<file path="src/rtl/sprite_compositor.sv">
// Multi-sprite overlay: keyed, index-priority sprites composited over a background pixel stream.
// Optional per-slot collision flags are built when SPRITE_COLLISION_EN is defined.
module sprite_compositor #(
  parameter int          N_SPR    = 4,
  parameter int          W        = 32,
  parameter int          H        = 32,
  parameter int          ROM_LAT  = 1,
  parameter logic [11:0] KEY      = 12'hFFF,
  parameter logic [9:0]  V_COMMIT = 10'd480
) (
  input  logic                        clk,
  input  logic                        rst,
  input  logic                        bright,
  input  logic [9:0]                  hCount,
  input  logic [9:0]                  vCount,
  input  logic [11:0]                 background,
  input  logic                        wr_en,
  input  logic [2:0]                  wr_sel,
  input  logic [9:0]                  wr_x,
  input  logic [9:0]                  wr_y,
  input  logic                        wr_vis,
  output logic [N_SPR*$clog2(H)-1:0]  rom_row,
  output logic [N_SPR*$clog2(W)-1:0]  rom_col,
  input  logic [N_SPR*12-1:0]         rom_data,
  output logic [11:0]                 rgb,
  output logic                        frame_commit,
  output logic [N_SPR-1:0]            coll_flags
);
  localparam int RW    = $clog2(H);
  localparam int CW    = $clog2(W);
  localparam int DEPTH = ROM_LAT + 1;

  logic             w_commit;
  logic [N_SPR-1:0] w_hit;

  assign w_commit = (vCount == V_COMMIT) && (hCount == 10'd0);

  for (genvar gi = 0; gi < N_SPR; gi++) begin : g_slot
    logic [9:0]    r_sh_x, r_sh_y, r_x, r_y;
    logic          r_sh_vis, r_vis;
    logic [RW-1:0] r_row;
    logic [CW-1:0] r_col;
    logic          w_in_x, w_in_y;

    // Shadow takes host writes; active reloads only at the frame boundary.
    always_ff @(posedge clk or negedge rst) begin
      if (!rst) begin
        r_sh_x   <= '0;
        r_sh_y   <= '0;
        r_sh_vis <= 1'b0;
        r_x      <= '0;
        r_y      <= '0;
        r_vis    <= 1'b0;
      end else begin
        if (wr_en && (wr_sel == 3'(gi))) begin
          r_sh_x   <= wr_x;
          r_sh_y   <= wr_y;
          r_sh_vis <= wr_vis;
        end
        if (w_commit) begin
          r_x   <= r_sh_x;
          r_y   <= r_sh_y;
          r_vis <= r_sh_vis;
        end
      end
    end

    // 11-bit bounds so a sprite near the right/bottom edge clips instead of wrapping.
    assign w_in_x = ({1'b0, hCount} >= {1'b0, r_x}) &&
                    ({1'b0, hCount} <  ({1'b0, r_x} + 11'(W)));
    assign w_in_y = ({1'b0, vCount} >= {1'b0, r_y}) &&
                    ({1'b0, vCount} <  ({1'b0, r_y} + 11'(H)));
    assign w_hit[gi] = r_vis && bright && w_in_x && w_in_y;

    always_ff @(posedge clk or negedge rst) begin
      if (!rst) begin
        r_row <= '0;
        r_col <= '0;
      end else begin
        r_row <= vCount[RW-1:0] - r_y[RW-1:0];
        r_col <= hCount[CW-1:0] - r_x[CW-1:0];
      end
    end

    assign rom_row[gi*RW +: RW] = r_row;
    assign rom_col[gi*CW +: CW] = r_col;
  end

  logic [N_SPR-1:0] r_hit_d [DEPTH];
  logic [11:0]      r_bg_d  [DEPTH];
  logic [DEPTH-1:0] r_bright_d;

  always_ff @(posedge clk or negedge rst) begin
    if (!rst) begin
      for (int i = 0; i < DEPTH; i++) begin
        r_hit_d[i] <= '0;
        r_bg_d[i]  <= '0;
      end
      r_bright_d <= '0;
    end else begin
      r_hit_d[0]    <= w_hit;
      r_bg_d[0]     <= background;
      r_bright_d[0] <= bright;
      for (int i = 1; i < DEPTH; i++) begin
        r_hit_d[i]    <= r_hit_d[i-1];
        r_bg_d[i]     <= r_bg_d[i-1];
        r_bright_d[i] <= r_bright_d[i-1];
      end
    end
  end

  logic [N_SPR-1:0] w_opaque;
  logic [11:0]      w_pix;

  // Walk from the highest slot down so the lowest opaque index wins.
  always_comb begin
    w_opaque = '0;
    for (int i = 0; i < N_SPR; i++) begin
      w_opaque[i] = r_hit_d[DEPTH-1][i] && (rom_data[i*12 +: 12] != KEY);
    end
    w_pix = r_bg_d[DEPTH-1];
    for (int i = N_SPR - 1; i >= 0; i--) begin
      if (w_opaque[i]) w_pix = rom_data[i*12 +: 12];
    end
    if (!r_bright_d[DEPTH-1]) w_pix = '0;
  end

  always_ff @(posedge clk or negedge rst) begin
    if (!rst) begin
      rgb          <= '0;
      frame_commit <= 1'b0;
    end else begin
      rgb          <= w_pix;
      frame_commit <= w_commit;
    end
  end

`ifdef SPRITE_COLLISION_EN
  logic [N_SPR-1:0] r_acc;
  logic [N_SPR-1:0] w_multi;

  assign w_multi = ((w_opaque & (w_opaque - N_SPR'(1))) != '0) ? w_opaque : '0;

  always_ff @(posedge clk or negedge rst) begin
    if (!rst) begin
      r_acc      <= '0;
      coll_flags <= '0;
    end else if (w_commit) begin
      coll_flags <= r_acc;
      r_acc      <= w_multi;
    end else begin
      r_acc <= r_acc | w_multi;
    end
  end
`else
  assign coll_flags = '0;
`endif

endmodule

</file>
<file path="config.mk">
export PLATFORM = asap7
export DESIGN_NAME = sprite_compositor
export DESIGN_NICKNAME = d
export VERILOG_FILES = /design/src/rtl/sprite_compositor.sv
export SDC_FILE = /design/constraint.sdc
export NUM_CORES = 1
export LEC_CHECK = 0
export BUFFER_PORTS_ARGS = -buffer_cell BUFx2_ASAP7_75t_R
export CAP_MARGIN = 20
export CELL_PAD_IN_SITES_DETAIL_PLACEMENT = 2
export CELL_PAD_IN_SITES_GLOBAL_PLACEMENT = 2
export CORE_MARGIN = 2
export CORE_UTILIZATION = 35
export CORNER = TC
export CTS_CLUSTER_DIAMETER = 8
export DETAILED_ROUTE_END_ITERATION = 10
export PLACE_DENSITY = 0.79
export SYNTH_ARGS = -nofsm -noshare
export SYNTH_HDL_FRONTEND = slang
export SYNTH_SLANG_ARGS = --single-unit
</file>
<file path="constraint.sdc">
# times in ps, capacitances in fF
create_clock -name clk -period 780 [get_ports clk]
set_input_delay 39 -clock clk [delete_from_list [all_inputs] [get_ports clk]]
set_output_delay 39 -clock clk [all_outputs]
set_load 5 [all_outputs]
</file>
<file path="asap7_excerpts/config.mk">
# Excerpt of asap7/config.mk
# A value set with ?= is a default, which the design's own settings replace.
export DONT_USE_CELLS          = *x1p*_ASAP7* *xp*_ASAP7*
export DONT_USE_CELLS          += SDF* ICG*
export PLACE_DENSITY ?= 0.60
export MIN_ROUTING_LAYER       ?= M2
export MIN_CLK_ROUTING_LAYER   ?= M4
export MAX_ROUTING_LAYER       ?= M7
</file>
<file path="asap7_excerpts/tech.lef">
# Excerpt of asap7/lef/asap7_tech_1x_201209.lef
LAYER M1
  TYPE ROUTING ;
  DIRECTION VERTICAL ;
  PITCH 0.036 ;
  WIDTH 0.018 ;
END M1
LAYER M2
  TYPE ROUTING ;
  DIRECTION HORIZONTAL ;
  WIDTH 0.018 ;
  PITCH 0.045 0.036 ;
END M2
LAYER M3
  TYPE ROUTING ;
  DIRECTION VERTICAL ;
  PITCH 0.036 ;
  WIDTH 0.018 ;
END M3
LAYER M4
  TYPE ROUTING ;
  DIRECTION HORIZONTAL ;
  PITCH 0.048 ;
  WIDTH 0.024 ;
END M4
LAYER M5
  TYPE ROUTING ;
  DIRECTION VERTICAL ;
  PITCH 0.048 ;
  WIDTH 0.024 ;
END M5
LAYER M6
  TYPE ROUTING ;
  DIRECTION HORIZONTAL ;
  PITCH 0.064 ;
  WIDTH 0.032 ;
END M6
LAYER M7
  TYPE ROUTING ;
  DIRECTION VERTICAL ;
  PITCH 0.064 ;
  WIDTH 0.032 ;
  TYPE ROUTING ;
  DIRECTION VERTICAL ;
END M7
# Excerpt of asap7/lef/asap7sc7p5t_28_R_1x_220121a.lef
SITE asap7sc7p5t
  CLASS CORE ;
  SIZE 0.054 BY 0.270 ;
END asap7sc7p5t
</file>
<file path="asap7_excerpts/setRC.tcl">
# Excerpt of asap7/setRC.tcl
# kohm/um and fF/um, for estimates until the routed wires are extracted.
set_layer_rc -layer M2 -resistance 4.62311E-02 -capacitance 1.84542E-01
set_layer_rc -layer M3 -resistance 3.63251E-02 -capacitance 1.53955E-01
set_layer_rc -layer M4 -resistance 2.03083E-02 -capacitance 1.89434E-01
set_layer_rc -layer M5 -resistance 1.93005E-02 -capacitance 1.71593E-01
set_layer_rc -layer M6 -resistance 1.18619E-02 -capacitance 1.76146E-01
set_layer_rc -layer M7 -resistance 1.25311E-02 -capacitance 1.47030E-01
set_wire_rc -signal -resistance 3.23151E-02 -capacitance 1.73323E-01
set_wire_rc -clock -resistance 5.13971E-02 -capacitance 1.44549E-01
</file>
<file path="asap7_excerpts/cells.lib">
/* Excerpt of the cell library that the flow read, with its values unchanged. Cells: for some kinds
   of gate, the type with the most instances after synthesis (run 1). Some cells of the worst setup
   path after layout (run 1) are included. Some of that path's arcs have their delay table, with
   only the index points near the path's slews and loads. Where several tables fit an arc's edges,
   the slowest sets its delay; tables that set no delay on this path are left out. Further tables
   are examples, with their first few index points only. Units and nominal conditions, the same in
   each file, are given once. Other cells, attributes and tables are omitted. */
/* asap7/lib/NLDM/asap7sc7p5t_AO_RVT_TT_nldm_211120.lib.gz */
library (asap7sc7p5t_AO_RVT_TT_nldm_211120) {
  delay_model : table_lookup;
  capacitive_load_unit (1,ff);
  leakage_power_unit : "1pW";
  time_unit : "1ps";
  voltage_unit : "1V";
  input_threshold_pct_fall : 50;
  input_threshold_pct_rise : 50;
  nom_temperature : 25;
  nom_voltage : 0.7;
  output_threshold_pct_fall : 50;
  output_threshold_pct_rise : 50;
  slew_lower_threshold_pct_fall : 10;
  slew_lower_threshold_pct_rise : 10;
  slew_upper_threshold_pct_fall : 90;
  slew_upper_threshold_pct_rise : 90;
  operating_conditions (PVT_0P7V_25C) {
    process : 1;
    temperature : 25;
    voltage : 0.7;
  }
  lu_table_template (delay_template_7x7_x1) {
    variable_1 : input_net_transition;
    variable_2 : total_output_net_capacitance;
  }
  power_lut_template (power_template_7x7_x1) {
    variable_1 : input_transition_time;
    variable_2 : total_output_net_capacitance;
  }
  cell (AO21x1_ASAP7_75t_R) {
    area : 0.08748;
    leakage_power () {
      value : 121.333;
    }
    pin (Y) {
      direction : output;
      function : "(A1 * A2) + (B)";
      max_capacitance : 46.08;
      internal_power () {
        related_pin : "B";
        when : "(!A1 * !A2)";
        rise_power (power_template_7x7_x1) {
          index_1 ("5, 10");
          index_2 ("0.72, 1.44, 2.88");
          values ( \
            "0.101072, 0.105126, 0.108445", \
            "0.096912, 0.100737, 0.104178" \
          );
        }
      }
    }
    pin (A1) {
      direction : input;
      capacitance : 0.556025;
    }
    pin (A2) {
      direction : input;
      capacitance : 0.57002;
    }
    pin (B) {
      direction : input;
      capacitance : 0.570737;
    }
  }
  cell (AO221x1_ASAP7_75t_R) {
    area : 0.1458;
    pin (Y) {
      direction : output;
      function : "(A1 * A2) + (B1 * B2) + (C)";
      max_capacitance : 46.08;
      timing () {
        related_pin : "A1";
        timing_sense : positive_unate;
        timing_type : combinational;
        when : "(A2 * B1 * !B2 * !C)";
        cell_fall (delay_template_7x7_x1) {
          index_1 ("10, 20");
          index_2 ("0.72, 1.44, 2.88");
          values ( \
            "30.0075, 33.5783, 39.5075", \
            "32.0671, 35.6536, 41.5756" \
          );
        }
      }
    }
    pin (A1) {
      direction : input;
      capacitance : 0.47191;
    }
    pin (A2) {
      direction : input;
      capacitance : 0.437606;
    }
    pin (B1) {
      direction : input;
      capacitance : 0.517836;
    }
    pin (B2) {
      direction : input;
      capacitance : 0.484954;
    }
    pin (C) {
      direction : input;
      capacitance : 0.481658;
    }
  }
}
/* asap7/lib/NLDM/asap7sc7p5t_INVBUF_RVT_TT_nldm_220122.lib.gz */
library (asap7sc7p5t_INVBUF_RVT_TT_nldm_211120) {
  lu_table_template (delay_template_7x7_x1) {
    variable_1 : input_net_transition;
    variable_2 : total_output_net_capacitance;
  }
  cell (INVx1_ASAP7_75t_R) {
    area : 0.04374;
    leakage_power () {
      value : 51.1588;
    }
    pin (Y) {
      direction : output;
      function : "!A";
      max_capacitance : 46.08;
      timing () {
        related_pin : "A";
        timing_sense : negative_unate;
        timing_type : combinational;
        cell_fall (delay_template_7x7_x1) {
          index_1 ("20, 40, 80");
          index_2 ("0.72, 1.44");
          values ( \
            "10.1061, 13.3743", \
            "13.269, 17.8226", \
            "17.3575, 23.7179" \
          );
        }
      }
    }
    pin (A) {
      direction : input;
      capacitance : 0.619928;
    }
  }
}
/* asap7/lib/NLDM/asap7sc7p5t_OA_RVT_TT_nldm_211120.lib.gz */
library (asap7sc7p5t_OA_RVT_TT_nldm_211120) {
  lu_table_template (delay_template_7x7_x1) {
    variable_1 : input_net_transition;
    variable_2 : total_output_net_capacitance;
  }
  cell (OAI21x1_ASAP7_75t_R) {
    area : 0.11664;
    pin (Y) {
      direction : output;
      function : "(!A1 * !A2) + (!B)";
      max_capacitance : 46.08;
      timing () {
        related_pin : "A1";
        timing_sense : negative_unate;
        timing_type : combinational;
        cell_rise (delay_template_7x7_x1) {
          index_1 ("10, 20");
          index_2 ("0.72, 1.44");
          values ( \
            "11.8486, 14.727", \
            "14.9952, 18.023" \
          );
        }
      }
    }
    pin (A1) {
      direction : input;
      capacitance : 1.1124;
    }
    pin (A2) {
      direction : input;
      capacitance : 0.952497;
    }
    pin (B) {
      direction : input;
      capacitance : 1.25069;
    }
  }
}
/* asap7/lib/NLDM/asap7sc7p5t_SEQ_RVT_TT_nldm_220123.lib */
library (asap7sc7p5t_SEQ_RVT_TT_nldm_220123) {
  power_lut_template (passive_power_template_7x1) {
    variable_1 : input_transition_time;
  }
  cell (DFFASRHQNx1_ASAP7_75t_R) {
    area : 0.37908;
    leakage_power () {
      value : 288.555;
    }
    pin (QN) {
      direction : output;
      function : "IQN";
      max_capacitance : 46.08;
    }
    pin (CLK) {
      direction : input;
      capacitance : 0.462899;
      internal_power () {
        when : "(!D * !RESETN * !SETN * !QN)";
        rise_power (passive_power_template_7x1) {
          index_1 ("5, 10");
          values ( \
            "0.267014, 0.264108" \
          );
        }
      }
    }
    pin (D) {
      direction : input;
      capacitance : 0.561679;
    }
    pin (RESETN) {
      direction : input;
      capacitance : 0.73979;
    }
    pin (SETN) {
      direction : input;
      capacitance : 1.07945;
    }
    ff (IQN,IQNN) {
      clear : "!SETN";
      clocked_on : "CLK";
      next_state : "!D";
      preset : "!RESETN";
    }
  }
}
/* asap7/lib/NLDM/asap7sc7p5t_SIMPLE_RVT_TT_nldm_211120.lib.gz */
library (asap7sc7p5t_SIMPLE_RVT_TT_nldm_211120) {
  lu_table_template (delay_template_7x7_x1) {
    variable_1 : input_net_transition;
    variable_2 : total_output_net_capacitance;
  }
  cell (AND5x1_ASAP7_75t_R) {
    area : 0.11664;
    pin (Y) {
      direction : output;
      function : "(A * B * C * D * E)";
      max_capacitance : 368.64;
      timing () {
        related_pin : "D";
        timing_sense : positive_unate;
        timing_type : combinational;
        cell_rise (delay_template_7x7_x1) {
          index_1 ("10, 20, 40");
          index_2 ("5.76, 11.52, 23.04");
          values ( \
            "61.2407, 84.7712, 130.431", \
            "63.0427, 86.5839, 132.24", \
            "66.12, 89.6583, 135.326" \
          );
        }
      }
    }
    pin (A) {
      direction : input;
      capacitance : 0.515454;
    }
    pin (B) {
      direction : input;
      capacitance : 0.467662;
    }
    pin (C) {
      direction : input;
      capacitance : 0.466734;
    }
    pin (D) {
      direction : input;
      capacitance : 0.468173;
    }
    pin (E) {
      direction : input;
      capacitance : 0.505024;
    }
  }
  cell (FAx1_ASAP7_75t_R) {
    area : 0.20412;
    pin (CON) {
      direction : output;
      function : "(!A * !B) + (!A * !CI) + (!B * !CI)";
      max_capacitance : 46.08;
      timing () {
        related_pin : "CI";
        timing_sense : negative_unate;
        timing_type : combinational;
        when : "(!A * B)";
        cell_rise (delay_template_7x7_x1) {
          index_1 ("40, 80");
          index_2 ("1.44, 2.88, 5.76");
          values ( \
            "35.5839, 47.0042, 69.6555", \
            "46.6601, 60.2238, 83.0802" \
          );
        }
      }
    }
    pin (SN) {
      direction : output;
      function : "(A * B * !CI) + (A * !B * CI) + (!A * B * CI) + (!A * !B * !CI)";
      max_capacitance : 46.08;
    }
    pin (A) {
      direction : input;
      capacitance : 1.82696;
    }
    pin (B) {
      direction : input;
      capacitance : 1.99671;
    }
    pin (CI) {
      direction : input;
      capacitance : 1.49446;
    }
  }
}
</file>
; ---- After elaboration in Yosys (flattened, before gate mapping)
; Cells that the tools add are included.
; Widths: inputs -> output; s select.
[op_classes]
addsub = 16
n_lt_le_gt_ge = 16
n_eq_ne = 8
muxes = 5
n_reduce_logical = 31
[op_table]
columns = cell, count
row1 = $add 10x6->11 const B, 8
row2 = $lt 10x11->1, 8
row3 = $ge 10x10->1, 8
row4 = $mux 12, 5
row5 = $ne 12x12->1 const B, 4
row6 = $sub 5x5->5, 8
row7 = $logic_and 1x1->1, 29
row8 = $eq 10x9->1 const B, 1
row9 = $logic_not 10->1, 1
row10 = $eq 3x2->1 const B, 2
row11 = $eq 3x1->1 const B, 1
row12 = $logic_not 3->1, 1
[word_totals]
regBits = 255
inputBits = 108
output_inout_bits = 57
elab_cells = 115

; ---- Longest topological paths before layout
; Gate-level depths: netlist (run 1).
[depth]
word_depth = 7
mapped_depth = 11
mapped_depth_nobuf = 10

; ---- Least setup slack after synthesis (run 1)
; OpenSTA, ideal clock, no wires.
[synth_timing]
path_kind = in2reg
startpoint = in vCount[0]
endpoint = reg r_hit_d[5] in the netlist's numbering
arrival_time_ps = 341.8
path_slack_ps = 414.0
cell_stages = 11
cell_sequence = BUFx2 -> NOR2x1 -> FAx1 -> FAx1 -> INVx1 -> MAJx2 -> AO21x1 -> AO221x1 -> OA211x2 -> OAI21x1 -> AND5x1
[synth_via]
elab_chain_cells = 3
elab_cells_between_ends = 4
[synth_rtl]
columns = element, line_no
row1 = start: declaration, 15  ; input logic [9:0] vCount,
row2 = $lt 10x11->1 / $ge 10x10->1 (equally long branches), "72, 71"
row3 = $logic_and 1x1->1 *, 71  ; assign w_in_y = ({1'b0, vCount} >= {1'b0, r_y}) &&
row4 = $logic_and 1x1->1 *, 73  ; assign w_hit[gi] = r_vis && bright && w_in_x && w_in_y;
row5 = named net w_hit[1], 34  ; logic [N_SPR-1:0] w_hit;
row6 = end signal: indexed assignment, 105  ; r_hit_d[i] <= r_hit_d[i-1];
row7 = end: declaration, 89  ; logic [N_SPR-1:0] r_hit_d [DEPTH];
; Mark *: on every way through the listed nets, which the timed path passes. The rest lies on a longest branch.
; A chain may end at the register's enable or synchronous reset.

; ---- Worst setup path after layout (run 1)
[layout_timing]
startpoint = reg g_slot[1].r_y[0]
endpoint = reg r_hit_d[5] in the netlist's numbering
[layout_via]
elab_chain_cells = 4
elab_cells_between_ends = 5
[layout_rtl]
columns = element, line_no
row1 = start: declaration, 39  ; logic [9:0] r_sh_x, r_sh_y, r_x, r_y;
row2 = start signal: assignment, 62  ; r_y <= r_sh_y;
row3 = $add 10x6->11, 72  ; ({1'b0, vCount} < ({1'b0, r_y} + 11'(H)));
row4 = $lt 10x11->1, 72
row5 = $logic_and 1x1->1 *, 71
row6 = $logic_and 1x1->1 *, 73
row7 = named net w_hit[1], 34
; Marked as above.

; ---- Use of the excerpt's cells after synthesis (run 1)
[synth_cells_by_type]
columns = cell_type, count, total_area_um2
row1 = DFFASRHQNx1, 255, 96.665
row2 = INVx1, 125, 5.468
row3 = AO21x1, 119, 10.410
row4 = FAx1, 12, 2.449
row5 = AO221x1, 12, 1.750
row6 = OAI21x1, 8, 0.933
row7 = AND5x1, 6, 0.700
row8 = other types (32), 770, 82.362
row9 = all cells, 1307, 200.737

; ---- Cell delays on the worst setup path of the routed design (run 1)
; Extracted parasitics: loads include the wires, and delays are computed at the effective capacitance, not at the whole load.
[layout_launch]
path_kind = reg2reg
launch_clk_at_ps = 96.7
[layout_arcs]
columns = cell_type, pins, edge_in_out, wire_delay_in_ps, input_slew_ps, load_cap_fF, arc_delay_ps, out_arrival_ps
row1 = DFFASRHQNx1, CLK -> QN, rise -> fall, 0.0, 14.9, 3.21, 72.0, 168.7
row2 = NOR2x1, A -> Y, fall -> rise, 0.2, 40.8, 1.58, 21.3, 190.3
row3 = FAx1, CI -> CON, rise -> fall, 0.1, 27.6, 3.48, 37.3, 227.7
row4 = FAx1, CI -> CON, fall -> rise, 0.8, 62.8, 1.78, 44.8, 273.3
row5 = INVx1, A -> Y, rise -> fall, 0.1, 59.5, 1.09, 18.0, 291.4
row6 = MAJx2, C -> Y, fall -> fall, 0.1, 20.3, 0.61, 29.6, 321.2
row7 = AO21x1, B -> Y, fall -> fall, 0.0, 10.6, 0.77, 22.4, 343.6
row8 = AO221x1, A1 -> Y, fall -> fall, 0.1, 11.6, 0.44, 28.9, 372.6
row9 = OA211x2, C -> Y, fall -> fall, 0.0, 10.3, 1.36, 38.5, 411.1
row10 = OAI21x1, A1 -> Y, fall -> rise, 0.2, 15.1, 1.21, 15.4, 426.7
row11 = AND5x1, D -> Y, rise -> rise, 0.2, 19.1, 0.66, 42.0, 468.9
[layout_capture]
arrival_time_ps = 469.0
required_ps = 853.5
path_slack_ps = 384.5

==> metrics.cfg, run 1 <==
[outcome]
status = finished clean

[timing]
finalHoldViolations = 0
finalClockSkew_ps = 12.2
slew_viol_final = 0
setup_viol = 0
setup_tns_ps = 0
worst_pin_slew_ps = 262
min_period_over_period = 0.507
grt_setup_unrepaired = no
worst_slack_ps = 384
fmax_mhz = 2530
max_slew_margin = 0.183
hold_slack_ps = 3.31
period_needed_ps = 396

[synthesis]
synth.avg_cell_area_um2 = 0.154
synth-seq-cells = 255
synth_area_leader_cell = DFFASRHQNx1
synth-xor-area-share = 0.0639
synth_comb_area_leader = compound AO/OA/AOI/OAI gates
synth-compound-area-share = 0.194
synth_ff_type = DFFASRHQNx1
ys_warn_count = 1
syn-cell-area_um2 = 201
synth_cell_type_count = 39
netlist_top_cells_area = DFFASRHQNx1, AO21x1, XNOR2x2, AND2x2, AOI21x1
yosys.area_share.adder = 0.0508
synth_common_cells = DFFASRHQNx1, INVx1, AO21x1
synth_most_common_cell = DFFASRHQNx1
yosys.area_share.simple = 0.148
synth_top_area_share = 0.482
async_flop_share = 1.00
ys_seq_area_frac = 0.482
syn_inst = 1307

[placement]
dp_hpwl_mm = 3.55
io_buffers = 160
globalplace.congestion = 0.556
dp.cells = 1817
dpl_cell_area_um2 = 223
pre_cts_ws_ps = 346

[power_and_ir_drop]
power.internal_mw = 0.679
leakage_nw = 180
totalPowerFinal_mw = 1.00
power_frac_clock = 0.443
pwr-share-comb = 0.174
swShare = 0.324
p_sw_mw = 0.325
sequentialPowerShare = 0.383
irDropWorstVdd_uv = 1520
power.density_nw_per_um2 = 4050

[detailed_routing]
drt_iter0_markers = 320
wirelength_m2_mm = 2.17
wl_m3_mm = 2.61
drc = 0
totalWireLength_mm = 5.31
vias_per_cell = 7.04
vias = 14237
wire_per_inst_um = 2.62
antenna_left = 0
wl_m4_um = 350
drtPass1Iterations = 4

[hold_path]
min_path_type = in2reg

[floorplan]
die_area_um2 = 781
die_w_um = 27.9
die_h_um = 27.9
start_util = 0.354
rows = 88
pin_count = 165
fp.coreArea_um2 = 567

[clock_network]
cts-root-buf = BUFx8
cts_tree = built
cts_buffers = 25
cts.htree.levels = 1
clockBufferDepth = 3
cts.sinks = 255
clk_pin_slew_ps = 18
clock_latency_ps = 99

[finish]
antenna_cells = 0
regArea_um2 = 96.7
final_area_um2 = 248
area_delta_synth_final_pct = 23.5
final_cells = 2023
multi_input_area_um2 = 91.6
drive_gt1_frac = 0.412
fillCellCount = 3380
nets = 1948
utilization = 0.437

[setup_path]
crit_type = reg2reg
cp.required_ps = 853
cp-start-kind = flop
worstPathArrival_ps = 469
path_max_fanout = 3
cp-end-kind = flop

[flow_run]
maxCapViolCount = 0

[global_routing]
grt_overflow_total = 0
grt_pass1_wl_mm = 8.08
grt.total_usage = 0.0799
grt_max_degree = 109
grt_pass1_vias = 13769

==> cell families (layout without fill, tap and decap cells) <==
kind of cell    after synthesis  in the layout
compound gates              354            354
xor+xnor                     80             80
fa+ha+maj                    71             71
buf+inv                     217            500
flops                       255            255
other cells                   2            259
simple gates                328            328
==> cell usage in the layout, fill, tap and decap left out, drive strengths merged, types with 6 or more instances in the layout <==
| cell type | count |
|---|---|
| BUF | 355 |
| DFFASRHQN | 255 |
| TIEHI | 255 |
| INV | 133 |
| AO21 | 119 |
| AND2 | 92 |
| NOR2 | 84 |
| AOI21 | 68 |
| OA21 | 65 |
| NAND2 | 61 |
| MAJ | 59 |
| XNOR2 | 51 |
| OA211 | 44 |
| XOR2 | 29 |
| OR3 | 21 |
| OR2 | 18 |
| AND4 | 18 |
| AND3 | 16 |
| OA22 | 13 |
| AO221 | 12 |
| FA | 12 |
| CKINVDC | 12 |
| OAI21 | 8 |
| OA222 | 7 |
| AND5 | 7 |
| OR4 | 7 |
| AO32 | 6 |
==> metal layers <==
metal | global-route usage | vias up
M4 | 0.0169 | 130
M1 | - | 5134
M5 | 0.0180 | 2
M3 | 0.166 | 618
M2 | 0.187 | 8353
M6 | 0 | 0
M7 | 0 | -
==> final cells by class <==
class	instances	area share
flip-flops and latches	255	0.390
multi-input cells	833	0.370
repair buffers	329	0.0988
tie cells	259	0.0457
clock buffers	26	0.0314
inverters	125	0.0221
clock inverters	20	0.0216
well taps	176	0.0207
==> registers in the layout, indices dropped and copies added (netlist names) <==
register and flops:
g_slot.r_vis 4, g_slot.r_sh_x 40, g_slot.r_x 40, g_slot.r_sh_y 40
g_slot.r_row 20, rgb 12, r_bright_d 2, g_slot.r_col 20
g_slot.r_y 40, r_hit_d 8, r_bg_d 24, frame_commit 1
g_slot.r_sh_vis 4
==> power groups by stage <==
stage | clock network, mW | registers, mW | logic (mW)
2_1_floorplan | 0 | 0.387 | 0.120
3_3_place_gp | 0 | 0.391 | 0.154
3_5_place_dp | 0 | 0.392 | 0.156
4_1_cts | 0.451 | 0.385 | 0.174
5_1_grt | 0.464 | 0.387 | 0.184
6_report | 0.445 | 0.385 | 0.174
==> worst paths after layout <==
kind / from / to / slack, ps / depth (start not counted)
setup / recovery: g_slot[1].r_y[0] / r_hit_d[5] / 384 / 10
hold / removal: wr_x[8] / g_slot[1].r_sh_x[8] / 3 / 4
setup reg to reg: g_slot[1].r_y[0] / r_hit_d[5] / 384 / 10
hold reg to reg: r_bright_d[0] / r_bright_d[1] / 33 / 1
max in group asynchronous: rst / g_slot[3].r_x[6] / 657 / 5
min in group asynchronous: rst / g_slot[3].r_y[3] / 26 / 5
==> worst max-delay path, stage by stage (launching register included) <==
cell and delay, ps:
DFFASRHQNx1 72, NOR2x1 21, FAx1 37, FAx1 45, INVx1 18, MAJx2 30
AO21x1 22, AO221x1 29, OA211x2 38, OAI21x1 15, AND5x1 42
==> timing repair <==
action | 4_1_cts | 5_1_grt
hold endpoints to repair | 237 | 1
setup buffers | 0 | 0
hold buffers | 159 | 1
Power figures use the tool's default switching activity.
==> run 2: changes to the inputs <==
--- a/config.mk
+++ b/config.mk
@@ -5,6 +5,7 @@
 export SDC_FILE = /design/constraint.sdc
 export NUM_CORES = 1
 export LEC_CHECK = 0
+export ABC_AREA = 1
 export BUFFER_PORTS_ARGS = -buffer_cell BUFx2_ASAP7_75t_R
 export CAP_MARGIN = 20
 export CELL_PAD_IN_SITES_DETAIL_PLACEMENT = 2
==> constraint.sdc (replaced) <==
# times in ps, capacitances in fF
create_clock -name clk -period 420 [get_ports clk]
set_input_delay 21 -clock clk [delete_from_list [all_inputs] [get_ports clk]]
set_output_delay 21 -clock clk [all_outputs]
set_load 5 [all_outputs]
==> run 2 against run 1 <==
Combinational power rose by 100%. Via count is 9.4% higher. Core utilization grew 0.54 points. Cell area is 8.9% higher. Critical path type unchanged. Sequential power up 81%. Flip-flop and latch count stayed put. Register-to-register slack worse by 320 ps. Critical endpoint is now rgb[11]. Setup slack lost 320 ps.
==> metrics.cfg, run 2 <==
[synthesis]
synth_comb_area_leader = compound AO/OA/AOI/OAI gates
yosys.area_share.adder = 0.0179
netlist_top_cells_area = DFFASRHQNx1, OAI21x1, NOR2x1, NAND2x1, AO21x1
synth_ff_type = DFFASRHQNx1
synth_cell_type_count = 42
synth-compound-area-share = 0.216
synth-xor-area-share = 0.0562
syn_inst = 1490
synth_top_area_share = 0.445
synth_most_common_cell = DFFASRHQNx1
synth_area_leader_cell = DFFASRHQNx1
synth_common_cells = DFFASRHQNx1, INVx1, NOR2x1
synth.avg_cell_area_um2 = 0.146
ys_warn_count = 1
syn-cell-area_um2 = 217
yosys.area_share.simple = 0.191
async_flop_share = 1.00
ys_seq_area_frac = 0.445
synth-seq-cells = 255

[floorplan]
fp.coreArea_um2 = 610
die_area_um2 = 835
die_w_um = 28.9
die_h_um = 28.9
start_util = 0.356
rows = 91
pin_count = 165

[detailed_routing]
antenna_left = 0
totalWireLength_mm = 6.00
vias = 15575
vias_per_cell = 6.68
drc = 0
wire_per_inst_um = 2.57
drt_iter0_markers = 277
drtPass1Iterations = 4

[global_routing]
grt_pass1_vias = 15373
grt.total_usage = 0.0854
grt_pass1_wl_mm = 9.05
grt_overflow_total = 0
grt_max_degree = 104

[timing]
min_period_over_period = 0.837
grt_setup_unrepaired = no
setup_tns_ps = 0
slew_viol_final = 0
setup_viol = 0
worst_pin_slew_ps = 273
fmax_mhz = 2840
period_needed_ps = 352
finalClockSkew_ps = 11.5
finalHoldViolations = 0
max_slew_margin = 0.146

[finish]
antenna_cells = 0
regArea_um2 = 96.7
final_cell_mix = BUFx2, DFFASRHQNx1, TIEHIx1, INVx1, NOR2x1
multi_input_area_um2 = 104
fillCellCount = 3758
final_area_um2 = 270
nets = 2252
drive_gt1_frac = 0.328
area_delta_synth_final_pct = 24.4
layout_commonest_cell = BUFx2

[clock_network]
cts.sinks = 255
clk_pin_slew_ps = 17
cts.htree.levels = 1
clockBufferDepth = 3
postCtsSetupBuffers = 0
cts_tree = built
cts-root-buf = BUFx8
cts_buffers = 25
clock_latency_ps = 97
hold_buffers = 262

[power_and_ir_drop]
power.internal_mw = 1.26
swShare = 0.317
irDropWorstVdd_uv = 2600
power_frac_clock = 0.431
power.density_nw_per_um2 = 6840
sequentialPowerShare = 0.377
pwr-share-comb = 0.192
leakage_nw = 193
p_sw_mw = 0.585

[placement]
dpl_cell_area_um2 = 239
globalplace.congestion = 0.573
io_buffers = 160
dp_hpwl_mm = 4.01

[setup_path]
cp.required_ps = 491
crit_family = simple AND/OR/NAND/NOR gates
cp-startpoint = r_hit_d[3]
critPathMaxStageDelay_ps = 82
crit_slowest_cell = DFFASRHQNx1
worstPathArrival_ps = 422
cp-start-kind = flop
crit_buf_inv = 3
cp-end-kind = flop
rr_startpoint = r_hit_d[3]
path_max_fanout = 12
worstPathCellList = INVx2, NAND2x1, NOR2x1, OAI21x1, NAND2x1, AOI21x1, BUFx2, BUFx2
crit_type = reg2reg

[hold_path]
min_path_type = in2reg
hp-start = wr_y[1]

[outcome]
status = finished clean

[flow_run]
maxCapViolCount = 0

-- run 2: cell count changes in the layout (fill, tap and decap cells not counted), sizes merged, moves of 42 or more --
cell   change
OAI21    +134
NOR2      +67
BUF      +110
INV       +70
OA211     -42
MAJ       -48
AND2      -48
NAND2    +109
-- run 2: through the flow --
| stage | utilization | hold slack, ps | setup WS (ps) | cells | total power [mW] |
|---|---|---|---|---|---|
| 2_1_floorplan | - | -0.163 | 133 | 1747 | 0.923 |
| 3_3_place_gp | 0.392 | 26.6 | 102 | 2025 | 1.00 |
| 3_5_place_dp | 0.392 | 26.6 | 97.9 | 2025 | 1.01 |
| 4_1_cts | 0.442 | 0.176 | 85.2 | 2332 | 1.86 |
| 5_1_grt | 0.442 | 1.74 | 54.2 | 2332 | 1.90 |
| 6_report | 0.442 | 2.93 | 68.3 | 2332 | 1.85 |
-- run 2: final cells by class --
class / instances / area share
flip-flops and latches: 255 / 0.358
tie cells: 259 / 0.0420
inverters: 194 / 0.0317
multi-input cells: 962 / 0.386
well taps: 182 / 0.0197
clock buffers: 30 / 0.0316
clock inverters: 15 / 0.0107
repair buffers: 435 / 0.120
-- run 2: final timing paths --
check,endpoint,slack [ps],cells after the start
setup / recovery,rgb[11],68,8
hold / removal,g_slot[0].r_sh_y[1],3,5
setup reg to reg,rgb[11],68,8
hold reg to reg,r_bg_d[9],39,1
max in group asynchronous,g_slot[2].r_y[0],314,5
min in group asynchronous,g_slot[1].r_sh_vis,6,5
-- run 2: cells by family after synthesis --
kind of cell    count (synthesis)
simple gates                  426
fa+ha+maj                      23
compound gates                437
buf+inv                       271
xor+xnor                       76
flops                         255
other cells                     2
-- run 2: per-layer routing --
layer	routed length, µm	share of wire	global-route usage	vias up
M1	-	-	-	5774
M2	2320	0.39	0.192	8996
M6	0	0	0	0
M5	215	0.036	0.0199	0
M3	3040	0.51	0.185	661
M7	0	0	0	-
M4	423	0.070	0.0164	144
-- run 2: power groups by stage --
| stage | Sequential, mW | Clock [mW] | Combinational, mW |
|---|---|---|---|
| after detailed placement | 0.707 | 0 | 0.300 |
| final | 0.696 | 0.797 | 0.354 |
| after floorplan | 0.697 | 0 | 0.226 |
| after CTS | 0.696 | 0.808 | 0.352 |
| after global placement | 0.706 | 0 | 0.297 |
| after global routing | 0.700 | 0.832 | 0.373 |
-- run 2: worst reg2reg max path: cells and delay by family (launching register included) --
kind,cells,stage delay (ps)
flip-flops,1,82
AND/OR/NAND/NOR,3,133
AO/OA/AOI/OAI,2,37
buffers and inverters,3,75
==> run 3: changes to the inputs <==
--- a/config.mk
+++ b/config.mk
@@ -15,7 +15,7 @@
 export CORNER = TC
 export CTS_CLUSTER_DIAMETER = 8
 export DETAILED_ROUTE_END_ITERATION = 10
-export PLACE_DENSITY = 0.79
+export PLACE_DENSITY = 0.82
 export SYNTH_ARGS = -nofsm -noshare
 export SYNTH_HDL_FRONTEND = slang
 export SYNTH_SLANG_ARGS = --single-unit
==> constraint.sdc (replaced) <==
# times in ps, capacitances in fF
create_clock -name clk -period 290 [get_ports clk]
set_input_delay 14.5 -clock clk [delete_from_list [all_inputs] [get_ports clk]]
set_output_delay 14.5 -clock clk [all_outputs]
set_load 5 [all_outputs]
==> run 3 against run 2 <==
The flow now finishes with violations (setup timing). Global-route usage rose by 0.91 points. Cell count rose by 5.2%. Critical path depth rose by 3. Total power rose by 48%.
==> metrics.cfg, run 3 (synthesis gave the netlist of run 2 again) <==
[power_and_ir_drop]
leakage_nw = 209
power.density_nw_per_um2 = 9710
irDropWorstVdd_uv = 4090

[setup_path]
cp.required_ps = 361
crit_family = adder cells
cp-start-kind = flop
crit_slowest_cell = DFFASRHQNx1
critPathMaxStageDelay_ps = 64
worstPathArrival_ps = 375
cp.depth = 11
rr_startpoint = g_slot[3].r_y[0]
cp-end-kind = flop
path_max_fanout = 2
cp-startpoint = g_slot[3].r_y[0]
crit_type = reg2reg
crit_buf_inv = 1
reg2reg_depth = 11
worstPathCellList = NOR2x1, FAx1, FAx1, INVx1, NOR2x1, OAI21x1, NAND2x1, AOI21x1, OAI21x1, NAND2x1, AOI211x1

[global_routing]
grt_overflow_total = 0
grt.total_usage = 0.0945
grt_pass1_vias = 16247
grt_max_degree = 84
grt_pass1_wl_mm = 9.95

[detailed_routing]
vias = 16625
vias_per_cell = 6.78
drtPass1Iterations = 4
wire_per_inst_um = 2.74
drc = 0
totalWireLength_mm = 6.73
antenna_left = 0
drt_iter0_markers = 377

[floorplan]
start_util = 0.356
rows = 91
die_area_um2 = 835
die_h_um = 28.9
die_w_um = 28.9
fp.coreArea_um2 = 610
pin_count = 165

[timing]
worst_pin_slew_ps = 166
fmax_mhz = 3290
setup_tns_ps = -18.4
finalHoldViolations = 0
max_slew_margin = 0.482
slew_viol_final = 0
setup_viol = 3
period_needed_ps = 304
grt_setup_unrepaired = yes
finalClockSkew_ps = 11.4
min_period_over_period = 1.05
worst_slack_ps = -13.7

[placement]
dp.cells = 2085
globalplace.congestion = 0.581
io_buffers = 160
dpl_cell_area_um2 = 245
dp_hpwl_mm = 4.29

[outcome]
status = complete, but fails checks
violations = setup timing

[clock_network]
cts_buffers = 25
clk_pin_slew_ps = 15
cts.htree.levels = 1
cts.sinks = 255
clock_latency_ps = 97
clockBufferDepth = 3
cts_tree = built
cts-root-buf = BUFx8

[finish]
nets = 2373
final_cell_mix = BUFx2, DFFASRHQNx1, TIEHIx1, INVx1, NOR2x1
area_delta_synth_final_pct = 29.4
layout_commonest_cell = BUFx2
final_cells = 2453
drive_gt1_frac = 0.365
antenna_cells = 0
final_area_um2 = 281

[hold_path]
hp-start = vCount[9]
whs_path_depth = 5
min_path_type = in2reg

[flow_run]
maxCapViolCount = 0

[run 3: cell count changes in the layout (fill, tap and decap cells not counted), sizes merged]
| cell | previous run | this run |
|---|---|---|
| INV | 203 | 205 |
| BUF | 465 | 582 |
| CKINVDC | 6 | 8 |
[run 3: worst paths after layout]
check,endpoint,slack [ps]
worst min-delay path,frame_commit,4
worst max-delay path,r_hit_d[7],-14
worst max register to register,r_hit_d[7],-14
max in group asynchronous,g_slot[1].r_col[0],114
worst min register to register,r_bg_d[1],37
min in group asynchronous,g_slot[2].r_sh_y[8],11
[run 3: metal layers]
layer	global-route usage	share of wire	routed length, µm	up-vias
M1	-	-	-	6016
M2	0.208	0.37	2500	9679
M3	0.212	0.53	3540	792
M4	0.0189	0.076	509	138
M5	0.0156	0.026	177	0
M6	0	0	0	0
M7	0	0	0	-
[run 3: through the flow]
step	power [mW]	hold WS, ps	setup slack, ps	util
CTS	2.71	0.0530	-12.4	0.459
floorplan	1.34	-6.66	2.77	-
detailed placement	1.47	20.1	-17.4	0.402
global placement	1.46	20.3	-9.29	0.402
finish	2.73	4.16	-13.7	0.460
global route	2.80	0.958	-23.4	0.460
[run 3: area by class of cell]
type,count,area [µm²]
Fill cell,3811,329
Multi-Input combinational cell,962,104
Sequential cell,255,96.7
Timing Repair Buffer,556,42.8
Tie cell,259,11.3
Inverter,194,8.60
Clock buffer,26,7.76
Tap cell,182,5.31
Clock inverter,19,4.10
[run 3: worst reg2reg max path, stage by stage, from the launching register on]
cell and delay [ps]:
DFFASRHQNx1 64, NOR2x1 20, FAx1 39, FAx1 35, INVx1 20, NOR2x1 16
OAI21x1 13, NAND2x1 15, AOI21x1 12, OAI21x1 16, NAND2x1 12, AOI211x1 17
[run 3: report_power, final]
| group | internal [mW] | switching (mW) |
|---|---|---|
| logic | 0.261 | 0.288 |
| registers | 0.925 | 0.0853 |
| clock network | 0.625 | 0.542 |
| total | 1.81 | 0.915 |
[run 3: what timing repair did]
item	in CTS	in global routing
setup endpoints to repair	3	14
resized for setup	1	2
endpoints found under the hold margin	397	11
hold buffers	313	1
pin swaps	4	13
setup buffers	2	7
